[src/rtl/controle_boot.sv]
// Boot sequencer for the iZero CPU: BIOS fetch, HD-to-instruction-RAM copy, then user restart at PC 0.
// Optional BOOT_CHECKSUM_EN adds a checksum output summing every word written to instruction RAM.
module controle_boot #(
    parameter int BIOS_SIZE  = 54,
    parameter int HD_ADDR_W  = 16,
    parameter int MEM_ADDR_W = 26
) (
    input  logic                  clock,
    input  logic                  resetn,
    input  logic [MEM_ADDR_W-1:0] pc,
    input  logic [31:0]           instr_bios,
    input  logic [31:0]           instr_mem,
    input  logic [HD_ADDR_W-1:0]  tam_prog,
    input  logic                  hd_ack,
    input  logic [31:0]           hd_dado,
    output logic [31:0]           instrucao,
    output logic                  cpu_stall,
    output logic                  pc_reset,
    output logic                  hd_req,
    output logic [HD_ADDR_W-1:0]  hd_addr,
    output logic                  mem_we,
    output logic [MEM_ADDR_W-1:0] mem_addr,
    output logic [31:0]           mem_dado,
    output logic                  modo_user
`ifdef BOOT_CHECKSUM_EN
    ,
    output logic [31:0]           checksum
`endif
);

    typedef enum logic [2:0] {
        S_BIOS, S_LE, S_GRAVA, S_LIBERA, S_USER, S_PARADO
    } state_t;

    state_t                r_state;
    state_t                w_next;
    logic [HD_ADDR_W-1:0]  r_count;
    logic [HD_ADDR_W-1:0]  r_len;
    logic [HD_ADDR_W-1:0]  w_count_inc;
    logic [31:0]           r_mem_dado;
    logic                  w_halt;

    assign w_count_inc = r_count + HD_ADDR_W'(1);
    assign hd_addr     = r_count;
    assign mem_addr    = {{(MEM_ADDR_W-HD_ADDR_W){1'b0}}, r_count};
    assign mem_dado    = r_mem_dado;

    // Outputs decode the state register only, so cpu_stall rises the cycle after a halt is fetched.
    always_comb begin
        // NOTE: every output gets a default first so no path through the case can infer a latch.
        w_next    = r_state;
        instrucao = '0;
        cpu_stall = 1'b0;
        pc_reset  = 1'b0;
        hd_req    = 1'b0;
        mem_we    = 1'b0;
        modo_user = 1'b0;
        case (r_state)
            S_BIOS: begin
                instrucao = (pc < MEM_ADDR_W'(BIOS_SIZE)) ? instr_bios : '0;
            end
            S_LE: begin
                hd_req    = 1'b1;
                cpu_stall = 1'b1;
                if (hd_ack) w_next = S_GRAVA;
            end
            S_GRAVA: begin
                mem_we    = 1'b1;
                cpu_stall = 1'b1;
                w_next    = (w_count_inc == r_len) ? S_LIBERA : S_LE;
            end
            S_LIBERA: begin
                pc_reset  = 1'b1;
                cpu_stall = 1'b1;
                w_next    = S_USER;
            end
            S_USER: begin
                modo_user = 1'b1;
                instrucao = instr_mem;
            end
            S_PARADO: begin
                cpu_stall = 1'b1;
                modo_user = 1'b1;
            end
            default: w_next = S_BIOS;
        endcase

        w_halt = (instrucao[31:26] == 6'b111111) && !cpu_stall;
        if (w_halt) begin
            if (r_state == S_BIOS)
                w_next = (tam_prog == '0) ? S_LIBERA : S_LE;
            else if (r_state == S_USER)
                w_next = S_PARADO;
        end
    end

    always_ff @(posedge clock or negedge resetn) begin
        if (!resetn) begin
            // NOTE: sequential state uses non-blocking assignments so all registers update from pre-edge values.
            r_state    <= S_BIOS;
            r_count    <= '0;
            r_len      <= '0;
            r_mem_dado <= '0;
        end else begin
            r_state <= w_next;
            if (w_halt && r_state == S_BIOS) begin
                r_len   <= tam_prog;
                r_count <= '0;
            end
            if (r_state == S_LE && hd_ack)
                r_mem_dado <= hd_dado;
            if (r_state == S_GRAVA)
                r_count <= w_count_inc;
        end
    end

`ifdef BOOT_CHECKSUM_EN
    logic [31:0] r_checksum;

    always_ff @(posedge clock or negedge resetn) begin
        if (!resetn)
            r_checksum <= '0;
        else if (w_halt && r_state == S_BIOS)
            r_checksum <= '0;
        else if (r_state == S_GRAVA)
            r_checksum <= r_checksum + r_mem_dado;
    end

    assign checksum = r_checksum;
`endif

endmodule

[config.mk]
export PLATFORM = ihp-sg13g2
export DESIGN_NAME = controle_boot
export DESIGN_NICKNAME = d
export VERILOG_FILES = /design/src/rtl/controle_boot.sv
export SDC_FILE = /design/constraint.sdc
export NUM_CORES = 1
export LEC_CHECK = 0
export BUFFER_PORTS_ARGS = -buffer_cell sg13g2_buf_2
export CAP_MARGIN = 10
export CORE_ASPECT_RATIO = 0.5
export CORE_UTILIZATION = 45
export DETAILED_ROUTE_END_ITERATION = 7
export GPL_TIMING_DRIVEN = 0
export MAX_ROUTING_LAYER = Metal4
export PLACE_DENSITY_LB_ADDON = 0.3
export SLEW_MARGIN = 40
export SYNTH_ARGS = -nofsm -noshare
export SYNTH_HDL_FRONTEND = slang
export SYNTH_SLANG_ARGS = --single-unit
[constraint.sdc]
create_clock -name clock -period 1.88 [get_ports clock]
set_input_delay 0 -clock clock [delete_from_list [all_inputs] [get_ports clock]]
set_output_delay 0 -clock clock [all_outputs]
set_load 0.005 [all_outputs]
[ihp-sg13g2_excerpts/config.mk]
# From ihp-sg13g2/config.mk (excerpt)
# A value set with ?= is a default, which the design's own settings replace.
export DONT_USE_CELLS += \
sg13g2_lgcp_1 \
sg13g2_sighold \
sg13g2_slgcp_1 \
sg13g2_dfrbp_2
export IO_PLACER_V ?= Metal2
export IO_PLACER_H ?= Metal3
export CORE_MARGIN ?= 17.5
export PLACE_DENSITY ?= 0.65
export MIN_ROUTING_LAYER    ?= Metal2
export MAX_ROUTING_LAYER    ?= Metal5
[ihp-sg13g2_excerpts/tech.lef]
# From ihp-sg13g2/lef/sg13g2_tech.lef (excerpt)
LAYER Metal2
  TYPE ROUTING ;
  DIRECTION VERTICAL ;
  PITCH 0.48 ;
  WIDTH 0.20 ;
END Metal2
LAYER Metal3
  TYPE ROUTING ;
  DIRECTION HORIZONTAL ;
  PITCH 0.42 ;
  WIDTH 0.20 ;
END Metal3
LAYER Metal4
  TYPE ROUTING ;
  DIRECTION VERTICAL ;
  PITCH 0.48 ;
  WIDTH 0.20 ;
END Metal4
LAYER Metal5
  TYPE ROUTING ;
  DIRECTION HORIZONTAL ;
  PITCH 0.42 ;
  WIDTH 0.20 ;
END Metal5
# From ihp-sg13g2/lef/sg13g2_stdcell.lef (excerpt)
SITE CoreSite
  CLASS CORE ;
  SIZE 0.48 BY 3.78 ;
END CoreSite
[ihp-sg13g2_excerpts/setRC.tcl]
# From ihp-sg13g2/setRC.tcl (excerpt)
# Resistance in kohm and capacitance in pF, per um of wire. Final timing uses extracted values instead.
set_layer_rc -layer Metal2 -resistance 2.53519E-03 -capacitance 1.69121E-04
set_layer_rc -layer Metal3 -resistance 1.54329E-03 -capacitance 1.82832E-04
set_layer_rc -layer Metal4 -resistance 6.31424E-04 -capacitance 1.66454E-04
set_layer_rc -layer Metal5 -resistance 6.84051E-04 -capacitance 8.57431E-05
set_wire_rc -signal -resistance 2.07259E-03 -capacitance 1.73072E-04
set_wire_rc -clock -resistance 2.48603E-03 -capacitance 1.44812E-04
[ihp-sg13g2_excerpts/cells.lib]
/* Parts of the Liberty data used for synthesis and timing (excerpt, values as in the source).
   Cells: for some kinds of gate, the type with the most total area after synthesis of run 1. Some
   cells of the worst setup path after layout of run 1 are included. Some of that path's arcs have
   their delay table, in full. Where several tables fit an arc's edges, the slowest sets its delay;
   tables that set no delay on this path are left out. Other cells, attributes and tables are
   omitted. */
/* ihp-sg13g2/lib/sg13g2_stdcell_typ_1p20V_25C.lib */
library (sg13g2_stdcell_typ_1p20V_25C) {
  delay_model : table_lookup;
  capacitive_load_unit (1,pf);
  leakage_power_unit : "1pW";
  time_unit : "1ns";
  voltage_unit : "1V";
  nom_temperature : 25;
  nom_voltage : 1.2;
  operating_conditions (sg13g2_stdcell_typ_1p20V_25C) {
    process : 1;
    temperature : 25;
    voltage : 1.2;
  }
  lu_table_template (TIMING_DELAY_7x7ds1) {
    variable_1 : input_net_transition;
    variable_2 : total_output_net_capacitance;
  }
  cell (sg13g2_a221oi_1) {
    area : 14.5152;
    pin (Y) {
      direction : "output";
      function : "!((A1*A2)+(B1*B2)+C1)";
      max_capacitance : 0.3;
      timing () {
        related_pin : "C1";
        timing_sense : negative_unate;
        timing_type : combinational;
        when : "(!A1 * !A2 * B1 * !B2)";
        cell_rise (TIMING_DELAY_7x7ds1) {
          index_1 ("0.0186, 0.0966, 0.174, 0.3294, 0.6408, 1.263, 2.5074");
          index_2 ("0.001, 0.0234, 0.039, 0.0648, 0.108, 0.18, 0.3");
          values ( \
            "0.0608354, 0.227885, 0.341697, 0.529318, 0.843513, 1.36626, 2.23792", \
            "0.0892334, 0.26018, 0.37449, 0.563122, 0.87719, 1.40026, 2.27207", \
            "0.109292, 0.292247, 0.406441, 0.594483, 0.909389, 1.43285, 2.30499", \
            "0.137198, 0.353747, 0.473468, 0.66322, 0.977477, 1.50082, 2.3732", \
            "0.175883, 0.451569, 0.591102, 0.796462, 1.11776, 1.64131, 2.51338", \
            "0.228116, 0.588272, 0.763505, 1.01112, 1.37087, 1.91693, 2.78838", \
            "0.29925, 0.771963, 1.00366, 1.3207, 1.76815, 2.39893, 3.33436" \
          );
        }
      }
    }
    pin (A1) {
      direction : "input";
      capacitance : 0.00296655;
    }
    pin (A2) {
      direction : "input";
      capacitance : 0.00300247;
    }
    pin (B1) {
      direction : "input";
      capacitance : 0.00292453;
    }
    pin (B2) {
      direction : "input";
      capacitance : 0.00302059;
    }
    pin (C1) {
      direction : "input";
      capacitance : 0.0028559;
    }
  }
  cell (sg13g2_a22oi_1) {
    area : 10.8486;
    cell_leakage_power : 138.865;
    pin (Y) {
      direction : "output";
      function : "!((A1*A2)+(B1*B2))";
      max_capacitance : 0.3;
    }
    pin (A1) {
      direction : "input";
      capacitance : 0.00310361;
    }
    pin (A2) {
      direction : "input";
      capacitance : 0.00309569;
    }
    pin (B1) {
      direction : "input";
      capacitance : 0.00303787;
    }
    pin (B2) {
      direction : "input";
      capacitance : 0.00301539;
    }
  }
  cell (sg13g2_buf_1) {
    area : 7.2576;
    cell_leakage_power : 110.317;
    pin (X) {
      direction : "output";
      function : "A";
      max_capacitance : 0.3;
    }
    pin (A) {
      direction : "input";
      capacitance : 0.00226339;
    }
  }
  cell (sg13g2_dfrbpq_1) {
    area : 48.9888;
    cell_leakage_power : 510.516;
    pin (Q) {
      direction : "output";
      function : "IQ";
      max_capacitance : 0.3;
    }
    pin (CLK) {
      direction : "input";
      capacitance : 0.00276968;
    }
    pin (D) {
      direction : "input";
      capacitance : 0.00141962;
    }
    pin (RESET_B) {
      direction : "input";
      capacitance : 0.00508666;
    }
    ff (IQ,IQN) {
      clear : "RESET_B'";
      clocked_on : "CLK";
      next_state : "D";
    }
  }
  cell (sg13g2_inv_1) {
    area : 5.4432;
    cell_leakage_power : 63.0032;
    pin (Y) {
      direction : "output";
      function : "!(A)";
      max_capacitance : 0.3;
    }
    pin (A) {
      direction : "input";
      capacitance : 0.00286745;
    }
  }
  cell (sg13g2_mux2_1) {
    area : 18.144;
    cell_leakage_power : 246.339;
    pin (X) {
      direction : "output";
      function : "(!S*A0)+(S*A1)";
      max_capacitance : 0.3;
    }
    pin (A0) {
      direction : "input";
      capacitance : 0.00278055;
    }
    pin (A1) {
      direction : "input";
      capacitance : 0.00288461;
    }
    pin (S) {
      direction : "input";
      capacitance : 0.00505031;
    }
  }
  cell (sg13g2_xnor2_1) {
    area : 14.5152;
    pin (Y) {
      direction : "output";
      function : "!(A^B)";
      max_capacitance : 0.3;
      timing () {
        related_pin : "B";
        timing_sense : positive_unate;
        timing_type : combinational;
        when : "A";
        cell_fall (TIMING_DELAY_7x7ds1) {
          index_1 ("0.0186, 0.0966, 0.174, 0.3294, 0.6408, 1.263, 2.5074");
          index_2 ("0.001, 0.0234, 0.039, 0.0648, 0.108, 0.18, 0.3");
          values ( \
            "0.0719399, 0.16319, 0.226812, 0.332832, 0.510714, 0.807499, 1.30246", \
            "0.103958, 0.197621, 0.261463, 0.36738, 0.544958, 0.841922, 1.3369", \
            "0.124748, 0.219568, 0.283388, 0.389361, 0.566959, 0.863857, 1.35867", \
            "0.154555, 0.252014, 0.315671, 0.421833, 0.598694, 0.895938, 1.39053", \
            "0.19492, 0.296388, 0.360298, 0.466335, 0.643191, 0.939194, 1.43381", \
            "0.244924, 0.354675, 0.419307, 0.524735, 0.701758, 0.997893, 1.49123", \
            "0.304219, 0.432399, 0.497355, 0.60497, 0.782212, 1.07803, 1.5721" \
          );
        }
      }
    }
    pin (A) {
      direction : "input";
      capacitance : 0.00562179;
    }
    pin (B) {
      direction : "input";
      capacitance : 0.00508831;
    }
  }
}
== Yosys cells after proc, flatten, opt, wreduce, memory -nomap -nowiden ==
Cells that the tools add are included.

* Bits in latches: 0
* ROM bits: 0
* Register bits after elaboration: 67
* Bits in writable memories: 0
* Input port bits: 141
* Output and inout port bits: 111
* Word-level logic and storage cells: 39
* Memories kept: 0

* Div/mod/pow operators: 0
* Multipliers: 0
* Equal/unequal tests: 7
* Multiplexer cells: 16
* Bitwise logic cells: 0
* Shifts and indexed selects: 0
* Reductions and logical operators: 10
* Magnitude comparators: 1
* Add/sub/neg operators: 1

{| class="wikitable"
|+ Operator list
! kind !! count
|-
| $pmux 32 s2 || 1
|-
| $mux 16 || 2
|-
| $mux 32 || 1
|-
| $lt 26x6->1 const B || 1
|-
| $add 16x1->16 const B || 1
|-
| $eq 16x16->1 || 1
|-
| $logic_not 16->1 || 1
|-
| $mux 3 || 4
|-
| $pmux 3 s4 || 1
|-
| $eq 3x2->1 const B || 2
|-
| $eq 3x3->1 const B || 2
|-
| $eq 6x6->1 const B || 1
|-
| $mux 1 || 5
|-
| $mux 2 || 2
|-
| $reduce_or 4->1 || 1
|-
| $eq 3x1->1 const B || 1
|-
| $logic_and 1x1->1 || 3
|-
| $logic_not 3->1 || 1
|-
| $reduce_or 3->1 || 1
|-
| $reduce_bool 2->1 || 1
|-
| $reduce_or 2->1 || 1
|-
| $logic_not 1->1 || 1
|}

== Logic depth before layout (Yosys ltp) ==
Gate-level depths: netlist of run 1.

* Depth in word-level cells: 8
* Mapped depth: 9
* Mapped depth without buffers: 6

== Least setup slack after synthesis of run 1 ==
OpenSTA, ideal clock, no wires.

* Path type: reg2reg
* Start point: register r_count[0], in the netlist hd_addr[0]
* End point: register r_state[1]
* Slack: 0.433 ns
* Arrival: 1.330 ns
* Data required time: 1.763 ns
* Stages on the path, launching flop included: 8
* Path buffers: 1
* Library setup time: 0.117 ns
* Period minus slack after synthesis: 1.447 ns
* Path through: dfrbpq_1 -> buf_16 -> nand4_1 -> nor3_2 -> xor2_1 -> or4_2 -> a221oi_1 -> a21o_1

* Cells in the longest elaborated chain, start to end: 7

{| class="wikitable"
|+ RTL lines
! item !! RTL line !! RTL
|-
| from (decl) || 37 || <nowiki>logic [HD_ADDR_W-1:0] r_count;</nowiki>
|-
| from (signal assigned) || 113 || <nowiki>r_count <= w_count_inc;</nowiki>
|-
| $add 16x1->16 (*) || 43 || <nowiki>assign w_count_inc = r_count + HD_ADDR_W'(1);</nowiki>
|-
| $eq 16x16->1 (*) || 70 || <nowiki>w_next = (w_count_inc == r_len) ? S_LIBERA : S_LE;</nowiki>
|-
| $mux 2 (*) || 70 ||
|-
| $pmux 3 s4 (*) || 58 || <nowiki>case (r_state)</nowiki>
|-
| $mux 3 || 92 || <nowiki>else if (r_state == S_USER)</nowiki>
|-
| $mux 3 || 90 || <nowiki>if (r_state == S_BIOS)</nowiki>
|-
| $mux 3 (*) || 89 || <nowiki>if (w_halt) begin</nowiki>
|-
| named net w_next[1] || 36 || <nowiki>state_t w_next;</nowiki>
|-
| to (signal assigned) || 105 || <nowiki>r_state <= w_next;</nowiki>
|-
| to (decl) || 35 || <nowiki>state_t r_state;</nowiki>
|}

The timed path passes the listed nets; every way through them passes the cells marked *.
A chain may end at the register's enable or synchronous reset.

== Final worst setup path of run 1 ==
* Start point: register r_count[4], in the netlist hd_addr[4]
* End point: register r_state[1]

The elaborated chain is that of the path after synthesis.

== Cells and area after synthesis of run 1, for the excerpt's cell types ==
{| class="wikitable"
|+ Cells by type
! library cell !! count !! area (µm²)
|-
| dfrbpq_1 || 67 || 3282.2
|-
| mux2_1 || 50 || 907.2
|-
| a22oi_1 || 33 || 358.0
|-
| buf_1 || 46 || 333.8
|-
| inv_1 || 47 || 255.8
|-
| xnor2_1 || 8 || 116.1
|-
| a221oi_1 || 3 || 43.5
|-
| types not in the excerpt (26) || 201 || 2106.5
|-
| all cells || 455 || 7403.3
|}

== Worst setup path after layout of run 1, arc by arc ==
With extracted wires. A load is pins plus wire; the timer also models wire resistance, so a delay can differ from the table's value at that load.

* Path type: reg2reg
* Launch clock arrival: 0.2852 ns

{| class="wikitable"
|+ Arcs
! library cell !! arc !! edge in and out !! input wire delay (ns) !! input transition (ns) !! fanout !! load (pF) !! cell delay (ns)
|-
| dfrbpq_1 || CLK to Q || rise to rise || 0.0000 || 0.0274 || 3 || 0.0170 || 0.2070
|-
| buf_8 || A to X || rise to rise || 0.0001 || 0.0768 || 3 || 0.0117 || 0.0883
|-
| buf_1 || A to X || rise to rise || 0.0002 || 0.0222 || 8 || 0.0389 || 0.1596
|-
| nand4_1 || C to Y || rise to fall || 0.0006 || 0.1636 || 3 || 0.0196 || 0.2772
|-
| nor4_2 || C to Y || fall to rise || 0.0002 || 0.2475 || 2 || 0.0084 || 0.1903
|-
| buf_2 || A to X || rise to rise || 0.0000 || 0.1523 || 5 || 0.0222 || 0.1443
|-
| nand3_1 || C to Y || rise to fall || 0.0002 || 0.0586 || 3 || 0.0142 || 0.1513
|-
| xnor2_1 || B to Y || fall to fall || 0.0002 || 0.1443 || 1 || 0.0097 || 0.1535
|-
| a221oi_1 || C1 to Y || fall to rise || 0.0002 || 0.0780 || 1 || 0.0084 || 0.1388
|-
| a21o_1 || A1 to X || rise to rise || 0.0001 || 0.1699 || 1 || 0.0033 || 0.1482
|}

* Arrival: 1.9458 ns
* Data required time: 2.0531 ns
* Slack: 0.1073 ns

==> out/results.tsv, run 1 <==
metric	value	unit
period_minus_slack	1.77	ns
required	2.05	ns
wirelength	23200	um
dr.pass1.iters	5	
cp.arrival	1.95	ns
numPortBuffers	240	
drv_fanout	1	
start_util	47.1	%
drive_gt1_share	34.4	%
clk_path_buf_depth	2	
cts_tree	built	
path_clk_slew	0.03	ns
fill_cells	666	
rows	23	
power_density	596	nW/um2
dp_hpwl	17600	um
r2r_setup_slack	0.11	ns
place_ws	-0.0226	ns
skew	0.00528	ns
synthXorXnorAreaFrac	2.94	%
r2r_cells	9	
synth-seq-cells	67	
setup_slack	0.107	ns
dieHeight	126	um
die_w	216	um
fp.coreArea	15700	um2
cp_num_cells	9	
grt_pass1_wl	34500	um
yosysTopAreaCell	dfrbpq_1	
p_leak	377	nW
hold_viol	0	
yosys-top-cells-count	dfrbpq_1 (67), mux2_1 (50), inv_1 (47)	
via_per_inst	5.63	
slew_headroom	89.5	%
nets	948	
hp-class	input pin to register	
synth_area_leaders	dfrbpq_1 (44%), mux2_1 (12%), a22oi_1 (4.8%)	
synth_simple_gate_area_share	17.9	%
worst_pin_slew	0.264	ns
root_buffer	buf_8	
drt_iter0_markers	300	
gp_congestion	0.870	
timing.rr.start	hd_addr[4]$_DFFE_PN0P_	
setup_tns	0	ns
cp_num_buf_inv	3	
worstHoldStart	instr_mem[31]	
die-area	27200	um2
netlist-cell-type-count	33	
irDropWorstVdd	0.00928	V
synth_comb_area_leader	simple AND/OR/NAND/NOR gates	
cts.sinks	67	
grt_pass1_vias	4563	
metal4_length	694	um
yosys_most_used_dff	dfrbpq_1	
syn_inst	455	
maxCapViolations	0	
ios	252	
antenna_cells	0	
violations	max-fanout violations	
seq_area_frac_synth	44.3	%
syn_avg_cell_area	16.3	um2
critPathMaxFanout	8	
drt-metal2-wl	11800	um
yosysWarnings	1	
post-route-period-util	94.3	%
vias	4603	
drc	0	
endpoint	r_state[1]$_DFF_PN0_	
synth.most_common_cell	dfrbpq_1	
grt_use_total	15.7	%
h-tree-depth	4	
grt_max_degree	17	
crit_slowest_cell	nand4_1	
grt_overflow	0	
seqCellArea	3280	um2
synth_top_cell_area_share	44.3	%
r2r-end	r_state[1]$_DFF_PN0_	
insertion_delay	0.29	ns
cp-end-kind	register	
numCtsBuffers	17	
status	finished with violations	
start_kind	register	
taps	0	
synth_mux_area_share	12.5	%
timing_worst_setup_path_type	register to register	
area_delta_synth_final	55.6	%
crit_family	simple AND/OR/NAND/NOR gates	
synth_compound_gate_area_share	10.5	%
route.antenna.remaining_nets	0	
critPathLaunch	hd_addr[4]$_DFFE_PN0P_	
report.final.slew_viol_count	0	
multiInputGateArea	3250	um2
max_freq	564	MHz
wl_per_cell	28.4	um
finalSetupViolCount	0	
max_stage_delay	0.28	ns
antenna_found_initial	0	
synth_area	7400	um2
wl_metal3	10800	um
worstPathCellList	buf_8 -> buf_1 -> nand4_1 -> nor4_2 -> buf_2 -> nand3_1 -> xnor2_1 -> a221oi_1 -> a21o_1	
## area by class of cell
type / count / area share (%)
timing repair buffer: 324 / 28.1
clock inverter: 13 / 0.614
buffer: 61 / 5.31
tie: 10 / 0.630
sequential: 67 / 28.5
clock buffer: 17 / 6.50
inverter: 47 / 2.22
multi-input combinational: 279 / 28.2
## what timing repair did
item / CTS / global route
endpoints found under the hold margin: 48 / 0
gates resized for setup: 0 / 2
pin swaps: 2 / 3
hold buffers: 48 / 0
setup buffers: 0 / 5
setup endpoints to repair: 1 / 14
## cell usage in the layout (no fill, tap or decap)
cell type      instances
nor4_1                15
a21oi_1               10
nor4_2                 1
nor3_2                 1
buf_1                 78
buf_4                  7
inv_1                 60
or2_1                  1
tielo                 10
nand2_1               25
a221oi_1               3
nand2b_1              10
buf_2                246
mux2_1                50
buf_8                  6
or4_2                  2
nand3b_1               7
and3_1                 6
nand4_1                7
o21ai_1               26
a21o_1                 4
nand3_1               13
xor2_1                 7
a22oi_1               33
nor3_1                16
nor2_1                16
dfrbpq_1              67
dlygate4sd3_1         48
and4_1                 6
nor2b_1                3
mux2_2                 1
buf_16                17
xnor2_1                8
and2_1                 8
## worst min path at each step
stage / slack [ns] / end / depth (start not counted)
floorplan: 0.07 / instrucao[0] / 2
global placement: 0.19 / mem_dado[27]$_DFFE_PN0P_ / 2
detailed placement: 0.19 / mem_dado[27]$_DFFE_PN0P_ / 2
CTS: 0.02 / r_state[0]$_DFF_PN0_ / 4
global route: 0.01 / r_state[0]$_DFF_PN0_ / 4
finish: 0.02 / r_state[0]$_DFF_PN0_ / 4
## cells by family (layout without fill, tap and decap cells)
family,Yosys count,count (layout)
AOI/OAI and AO/OA,76,76
xor gates and xnor gates,15,15
buffers and inverters,108,462
DFF,67,67
muxes,51,51
other,1,10
and+or+nand+nor,137,137
## through the flow
step | total power [W] | hold WS [ns] | cell area [um2] | util [%] | cells
final | 0.00687 | 0.0164 | 11500 | 73.3 | 818
after detailed placement | 0.00492 | 0.194 | 9870 | 62.7 | 735
after global routing | 0.00719 | 0.0145 | 11500 | 73.3 | 818
after global placement | 0.00483 | 0.192 | 9650 | 61.3 | 704
after CTS | 0.00684 | 0.0162 | 11500 | 72.9 | 813
after floorplan | 0.00391 | 0.0706 | 7470 | - | 464
## flip-flops by register name, indices dropped and copies added, names as in the netlist
name	flops
r_len	16
mem_dado	32
r_state	3
hd_addr	16
## worst min-delay path: stages
cell      delay [ns]
buf_2           0.06
nand3_1         0.04
nand2b_1        0.06
a21o_1          0.11
## metal layers
layer,GRT usage (%),vias up,share of wire (%)
Metal5,-,-,0
Metal4,0,0,3.0
Metal3,17.8,133,46
Metal2,28.5,2150,51
Metal1,-,2320,-
## report_power, final
group          switching, W  total [W]  internal (W)
registers          0.000270    0.00290       0.00263
clock network      0.000543    0.00183       0.00129
logic              0.000924    0.00213       0.00121
No activity file was read; power rests on OpenSTA's default activity.
==> inputs of run 2 (changes only) <==
--- a/config.mk
+++ b/config.mk
@@ -10,7 +10,6 @@
 export CORE_ASPECT_RATIO = 0.5
 export CORE_UTILIZATION = 45
 export DETAILED_ROUTE_END_ITERATION = 7
-export GPL_TIMING_DRIVEN = 0
 export MAX_ROUTING_LAYER = Metal4
 export PLACE_DENSITY_LB_ADDON = 0.3
 export SLEW_MARGIN = 40
==> out/results.tsv, run 2 (synthesis results as in run 1) <==
metric	value	unit	change
layout_common_cells	buf_2 (244), dfrbpq_1 (67), inv_1 (60), mux2_1 (50), dlygate4sd3_1 (48)		
cp.arrival	1.72	ns	-0.23 ns
grt_max_degree	17		unchanged
p_int	0.00490	W	-4.4%
drt-metal2-wl	11200	um	-5.1%
cts_tree	built		
post-route-period-util	91.4	%	-2.9 points
drt_iter0_markers	265		-12%
via_per_inst	5.67		+0.71%
grt_overflow	0		unchanged
start_kind	register		
slew_headroom	84.9	%	-4.5 points
timing_worst_setup_path_type	register to output port		
insertion_delay	0.29	ns	about the same
irDropWorstVdd	0.00879	V	-5.3%
rows	23		unchanged
root_buffer	buf_8		
design_area	11000	um2	-4.6%
grt_pass1_vias	4471		-2.0%
wirelength	22200	um	-4.3%
clk_path_buf_depth	2		unchanged
h-tree-depth	4		unchanged
skew	0.00925	ns	+0.00397 ns
antenna_found_initial	0		unchanged
p_switching	0.00169	W	-2.8%
p_seq_share	44.3	%	+2.1 points
vias	4358		-5.3%
route.antenna.remaining_nets	0		unchanged
finalPower	0.00659	W	-4.0%
numCtsBuffers	17		unchanged
cts.sinks	67		unchanged
area_delta_synth_final	48.5	%	
hp-class	input pin to register		
status	finished with violations		
wl_metal3	10400	um	-2.9%
finalSetupViolCount	0		unchanged
postCtsSetupRepairBufs	0		unchanged
rsz0062_at_grt	no		
numPortBuffers	240		unchanged
nets	899		-5.2%
largest_reg_flops	32		unchanged
critPathMaxFanout	8		unchanged
power_density	600	nW/um2	+0.64%
crit_slowest_cell	dfrbpq_1		
p_leak	403	nW	+6.6%
metal4_length	610	um	-12%
cp-end-kind	output port		
worstPathCellList	nor4_1 -> and4_1 -> and3_1 -> buf_1 -> buf_1 -> buf_2 -> a22oi_1 -> inv_1 -> buf_2		
routed.top_layer	Metal4		
required	1.88	ns	-0.17 ns
drc	0		unchanged
die-area	27200	um2	unchanged
die_w	216	um	unchanged
power_frac_comb	27.9	%	-3.1 points
dieHeight	126	um	unchanged
ios	252		unchanged
layout_commonest_cell	buf_2		
report.final.slew_viol_count	0		unchanged
hold_viol	0		unchanged
violations	max-fanout violations		
gp_congestion	0.866		-0.45%
maxCapViolations	0		unchanged
antenna_cells	0		unchanged
period_minus_slack	1.72	ns	-0.0542 ns
grt_pass1_wl	33200	um	-3.7%
wl_per_cell	28.9	um	+1.8%
max_stage_delay	0.21	ns	-0.07 ns
setup_tns	0	ns	unchanged
max_freq	582	MHz	+3.2%
dp_hpwl	17000	um	-3.6%
dr.pass1.iters	4		-1
start_util	47.1	%	unchanged
fp.coreArea	15700	um2	unchanged
p_clk_share	27.8	%	+1.1 points
taps	0		unchanged
path_clk_slew	0.03	ns	about the same
grt_use_total	15.0	%	-0.69 points
fill_cells	682		+2.4%
worst_pin_slew	0.377	ns	+0.114 ns
drv_fanout	1		unchanged
placed_area	9390	um2	-4.9%
drive_gt1_share	34.6	%	+0.24 points
swShare	25.6	%	+0.31 points
run 2: worst max-delay path, delay by kind of cell (launching register included):
family	cells	cell delay (ns)
buffers and inverters	5	0.62
AND/OR/NAND/NOR	3	0.51
flip-flops	1	0.21
AO/OA/AOI/OAI	1	0.10
run 2: final timing paths:
kind                                                 to  depth (start not counted)                    from  slack, ns
worst max-delay path                      instrucao[18]                          9    r_state[0]$_DFF_PN0_       0.16
worst min-delay path               r_state[0]$_DFF_PN0_                          4           instr_mem[31]       0.04
worst max register to register     r_state[1]$_DFF_PN0_                          6  hd_addr[6]$_DFFE_PN0P_       0.26
worst min register to register    r_len[13]$_DFFE_PN0P_                          1   r_len[13]$_DFFE_PN0P_       0.31
max in group asynchronous       mem_dado[0]$_DFFE_PN0P_                          3                  resetn       1.42
min in group asynchronous          r_state[0]$_DFF_PN0_                          2                  resetn       0.10
run 2: stage by stage:
stage          utilization, %  worst slack [ns]  hold WS (ns)  std cells
5_1_grt                  69.9            0.0304        0.0369        769
3_5_place_dp             59.7             0.292         0.193        691
3_3_place_gp             59.7             0.359         0.192        691
4_1_cts                  69.9             0.114        0.0278        769
6_report                 69.9             0.161        0.0365        769
2_1_floorplan               -             0.433        0.0706        464
run 2: timing repair:
item                                    CTS  global route
gates resized for setup                   0             1
hold endpoints to repair                 48             0
endpoints found under the setup margin    0             8
hold buffers                             48             0
run 2: routing by layer:
| metal | global-route usage, % | vias to the layer above |
|---|---|---|
| Metal5 | - | - |
| Metal4 | 0.0668 | 0 |
| Metal3 | 17.5 | 109 |
| Metal2 | 26.4 | 2032 |
| Metal1 | - | 2217 |
run 2: power by group through the flow:
| stage | Clock (W) | Combinational, W | Sequential, W |
|---|---|---|---|
| 4_1_cts | 0.00184 | 0.00183 | 0.00290 |
| 6_report | 0.00183 | 0.00184 | 0.00292 |
| 3_5_place_dp | 0 | 0.00175 | 0.00291 |
| 5_1_grt | 0.00191 | 0.00202 | 0.00297 |
| 3_3_place_gp | 0 | 0.00172 | 0.00289 |
| 2_1_floorplan | 0 | 0.00105 | 0.00286 |
run 2: cell type report:
cell class              count  area [um2]  area share (%)
clock buffers              17         749            6.82
clock inverters            13        70.8           0.644
inverters                  47         256            2.33
multi-input cells         279        3250            29.5
flip-flops and latches     67        3280            29.9
tie cells                  10        72.6           0.660
repair buffers            336        3320            30.2
==> inputs of run 3 (changes only) <==
--- a/config.mk
+++ b/config.mk
@@ -5,6 +5,7 @@
 export SDC_FILE = /design/constraint.sdc
 export NUM_CORES = 1
 export LEC_CHECK = 0
+export ABC_AREA = 1
 export BUFFER_PORTS_ARGS = -buffer_cell sg13g2_buf_2
 export CAP_MARGIN = 10
 export CORE_ASPECT_RATIO = 0.5
==> out/results.tsv, run 3 <==
metric	value	unit	change
largest_reg_flops	32		unchanged
worst_pin_slew	0.338	ns	-0.0399 ns
area_delta_synth_final	55.4	%	
nets	913		+1.6%
rsz0062_at_grt	yes		
synth_area	6930	um2	-6.4%
timing.rr.start	hd_addr[0]$_DFFE_PN0P_		
hold_viol	0		unchanged
status	finished with violations		
worstPathCellList	nand3_1 -> nor3_2 -> buf_1 -> nand2_1 -> nand2b_1 -> nand2_1 -> xnor2_1 -> nor2_1 -> nand2_1 -> nor2_1 -> nand2_1 -> nor2_1 -> nand3_1 -> nor2b_2 -> nand3_1 -> nand2_1		
use_metal3	15.8	%	-1.7 points
start_util	47.6	%	+0.49 points
r2r_cells	16		+10
netlist-cell-type-count	27		-18%
worst_path_most_repeated_cell	nand2_1		
drc	0		unchanged
via_per_inst	5.29		-6.6%
h-tree-depth	4		unchanged
seqCellArea	3290	um2	+0.17%
drive_gt1_share	35.0	%	+0.40 points
use_metal4	0.360	%	+0.29 points
synth.most_common_cell	dfrbpq_1		
grt_use_total	15.2	%	+0.27 points
yosys-top-cells-count	dfrbpq_1 (67), nand2_1 (63), o21ai_1 (58)		
die-area	25800	um2	-5.0%
antenna_found_initial	0		unchanged
route.antenna.remaining_nets	0		unchanged
dp_hpwl	15900	um	-6.1%
report.final.slew_viol_count	0		unchanged
skew	0.00525	ns	-0.00400 ns
ios	252		unchanged
setup_slack	0.121	ns	-0.0402 ns
cts_tree	built		
finalSetupViolCount	0		unchanged
grt_max_degree	17		unchanged
required	2.05	ns	+0.17 ns
synth_area_leaders	dfrbpq_1 (47%), mux2_1 (11%), o21ai_1 (7.6%)		
grt_pass1_vias	4230		-5.4%
antenna_cells	0		unchanged
numCtsBuffers	17		unchanged
clk_path_buf_depth	2		unchanged
dieHeight	123	um	-2.4%
layout_commonest_cell	buf_2		
fp.coreArea	14600	um2	-7.4%
wirelength	22000	um	-0.91%
synth-seq-cells	67		unchanged
fill_cells	648		-5.0%
hp-class	input pin to async pin		
setup_tns	0	ns	unchanged
cts.sinks	67		unchanged
fin_hold_ws	0.0923	ns	+0.0558 ns
dr.pass1.iters	4		unchanged
violations	max-fanout violations		
drt_iter0_markers	224		-15%
gp_congestion	0.720		-17%
power_density	384	nW/um2	-36%
numPortBuffers	240		unchanged
syn_avg_cell_area	15.5	um2	-5.0%
cp-end-kind	register		
syn_inst	448		-1.5%
path_clk_slew	0.03	ns	about the same
start_kind	register		
maxCapViolations	0		unchanged
crit_slowest_cell	dfrbpq_2		
wl_per_cell	28.1	um	-2.7%
critPathLaunch	hd_addr[0]$_DFFE_PN0P_		
critPathMaxFanout	5		-3
layout_common_cells	buf_2 (242), inv_1 (70), dfrbpq_1 (64), nand2_1 (62), o21ai_1 (58)		
endpoint	r_state[1]$_DFF_PN0_		
synth_top_cell_area_share	47.4	%	+3.0 points
finalPower	0.00414	W	-37%
seq_area_frac_synth	47.4	%	+3.0 points
period_minus_slack	1.76	ns	+0.0402 ns
vias	4145		-4.9%
cp.arrival	1.93	ns	+0.21 ns
yosysWarnings	1		unchanged
place_ws	0.157	ns	-0.134 ns
use_metal2	29.3	%	+2.9 points
max_freq	569	MHz	-2.3%
grt_overflow	0		unchanged
r2r-end	r_state[1]$_DFF_PN0_		
multiInputGateArea	2890	um2	-11%
p_leak	339	nW	-16%
die_w	210	um	-2.7%
top_usage_layer	Metal2		
grt_pass1_wl	32000	um	-3.7%
yosysTopAreaCell	dfrbpq_1		
timing_worst_setup_path_type	register to register		
irDropWorstVdd	0.0237	V	+170%
max_stage_delay	0.20	ns	about the same
slew_headroom	86.5	%	+1.6 points
drv_fanout	1		unchanged
rows	22		-4.3%
taps	0		unchanged
root_buffer	buf_8		
yosys_most_used_dff	dfrbpq_1		
r2r_setup_slack	0.12	ns	-0.14 ns
insertion_delay	0.30	ns	about the same
post-route-period-util	93.6	%	+2.1 points
run 3: changes by cell type in the layout (fill, tap and decap cells not counted), moves of 6 or more:
cell      change
nor3_1       -15
mux2_1        -9
nand2b_1      -6
inv_1        +10
buf_1         +6
a22oi_1      -32
nand3b_1      -7
and3_1        -6
o21ai_1      +32
nor4_1        -7
nand3_1      +38
nand2_1      +37
a21oi_1       -9
run 3: worst max-delay path: cells and delay by family (launching register included):
family,cells,cell delay [ns]
and+or+nand+nor,14,1.22
DFF,1,0.20
xor gates and xnor gates,1,0.12
buffers and inverters,1,0.11
run 3: layout make-up:
type,instances,share of cell area [%]
repair buffers,343,31.5
flip-flops and latches,67,30.5
multi-input cells,276,26.8
clock buffers,17,6.96
inverters,57,2.88
tie cells,10,0.674
clock inverters,13,0.657
run 3: repair_timing:
action,4_1_cts,5_1_grt
hold endpoints to repair,49,0
setup endpoints to repair,0,1
gates resized for setup,0,7
hold buffers,49,0
setup buffers,0,11
run 3: cell families after synthesis:
logic type	synth area share, %
simple gates	19.8
mux	10.7
compound gates	7.88
xor+xnor	3.14
buf+inv	11.0
flops	47.4
other cells	0.105
run 3: report_power, final:
group          total (W)  switching [W]  internal [W]
clock network    0.00183       0.000536       0.00129
registers        0.00187     0.00000230       0.00186
logic           0.000444       0.000208      0.000237
total            0.00414       0.000745       0.00339
run 3: worst min path at each step:
stage,slack (ns),startpoint,cells after the start,end
floorplan,0.08,instr_bios[0],2,instrucao[0]
global placement,0.17,tam_prog[13],3,r_len[13]$_DFFE_PN0P_
detailed placement,0.18,tam_prog[13],3,r_len[13]$_DFFE_PN0P_
CTS,0.08,resetn,2,mem_dado[1]$_DFFE_PN0P_
global route,0.09,resetn,2,mem_dado[1]$_DFFE_PN0P_
finish,0.09,resetn,2,mem_dado[30]$_DFFE_PN0P_
run 3: metal layers:
metal	vias to the layer above	wire length (um)
Metal5	-	0
Metal4	0	667
Metal3	90	8870
Metal2	1904	12500
Metal1	2151	-
run 3: stage by stage:
stage	util, %	cells	cell area, um2
2_1_floorplan	-	457	6990
3_3_place_gp	62.1	693	9040
3_5_place_dp	62.1	693	9040
4_1_cts	73.2	772	10700
5_1_grt	73.9	783	10800
6_report	73.9	783	10800
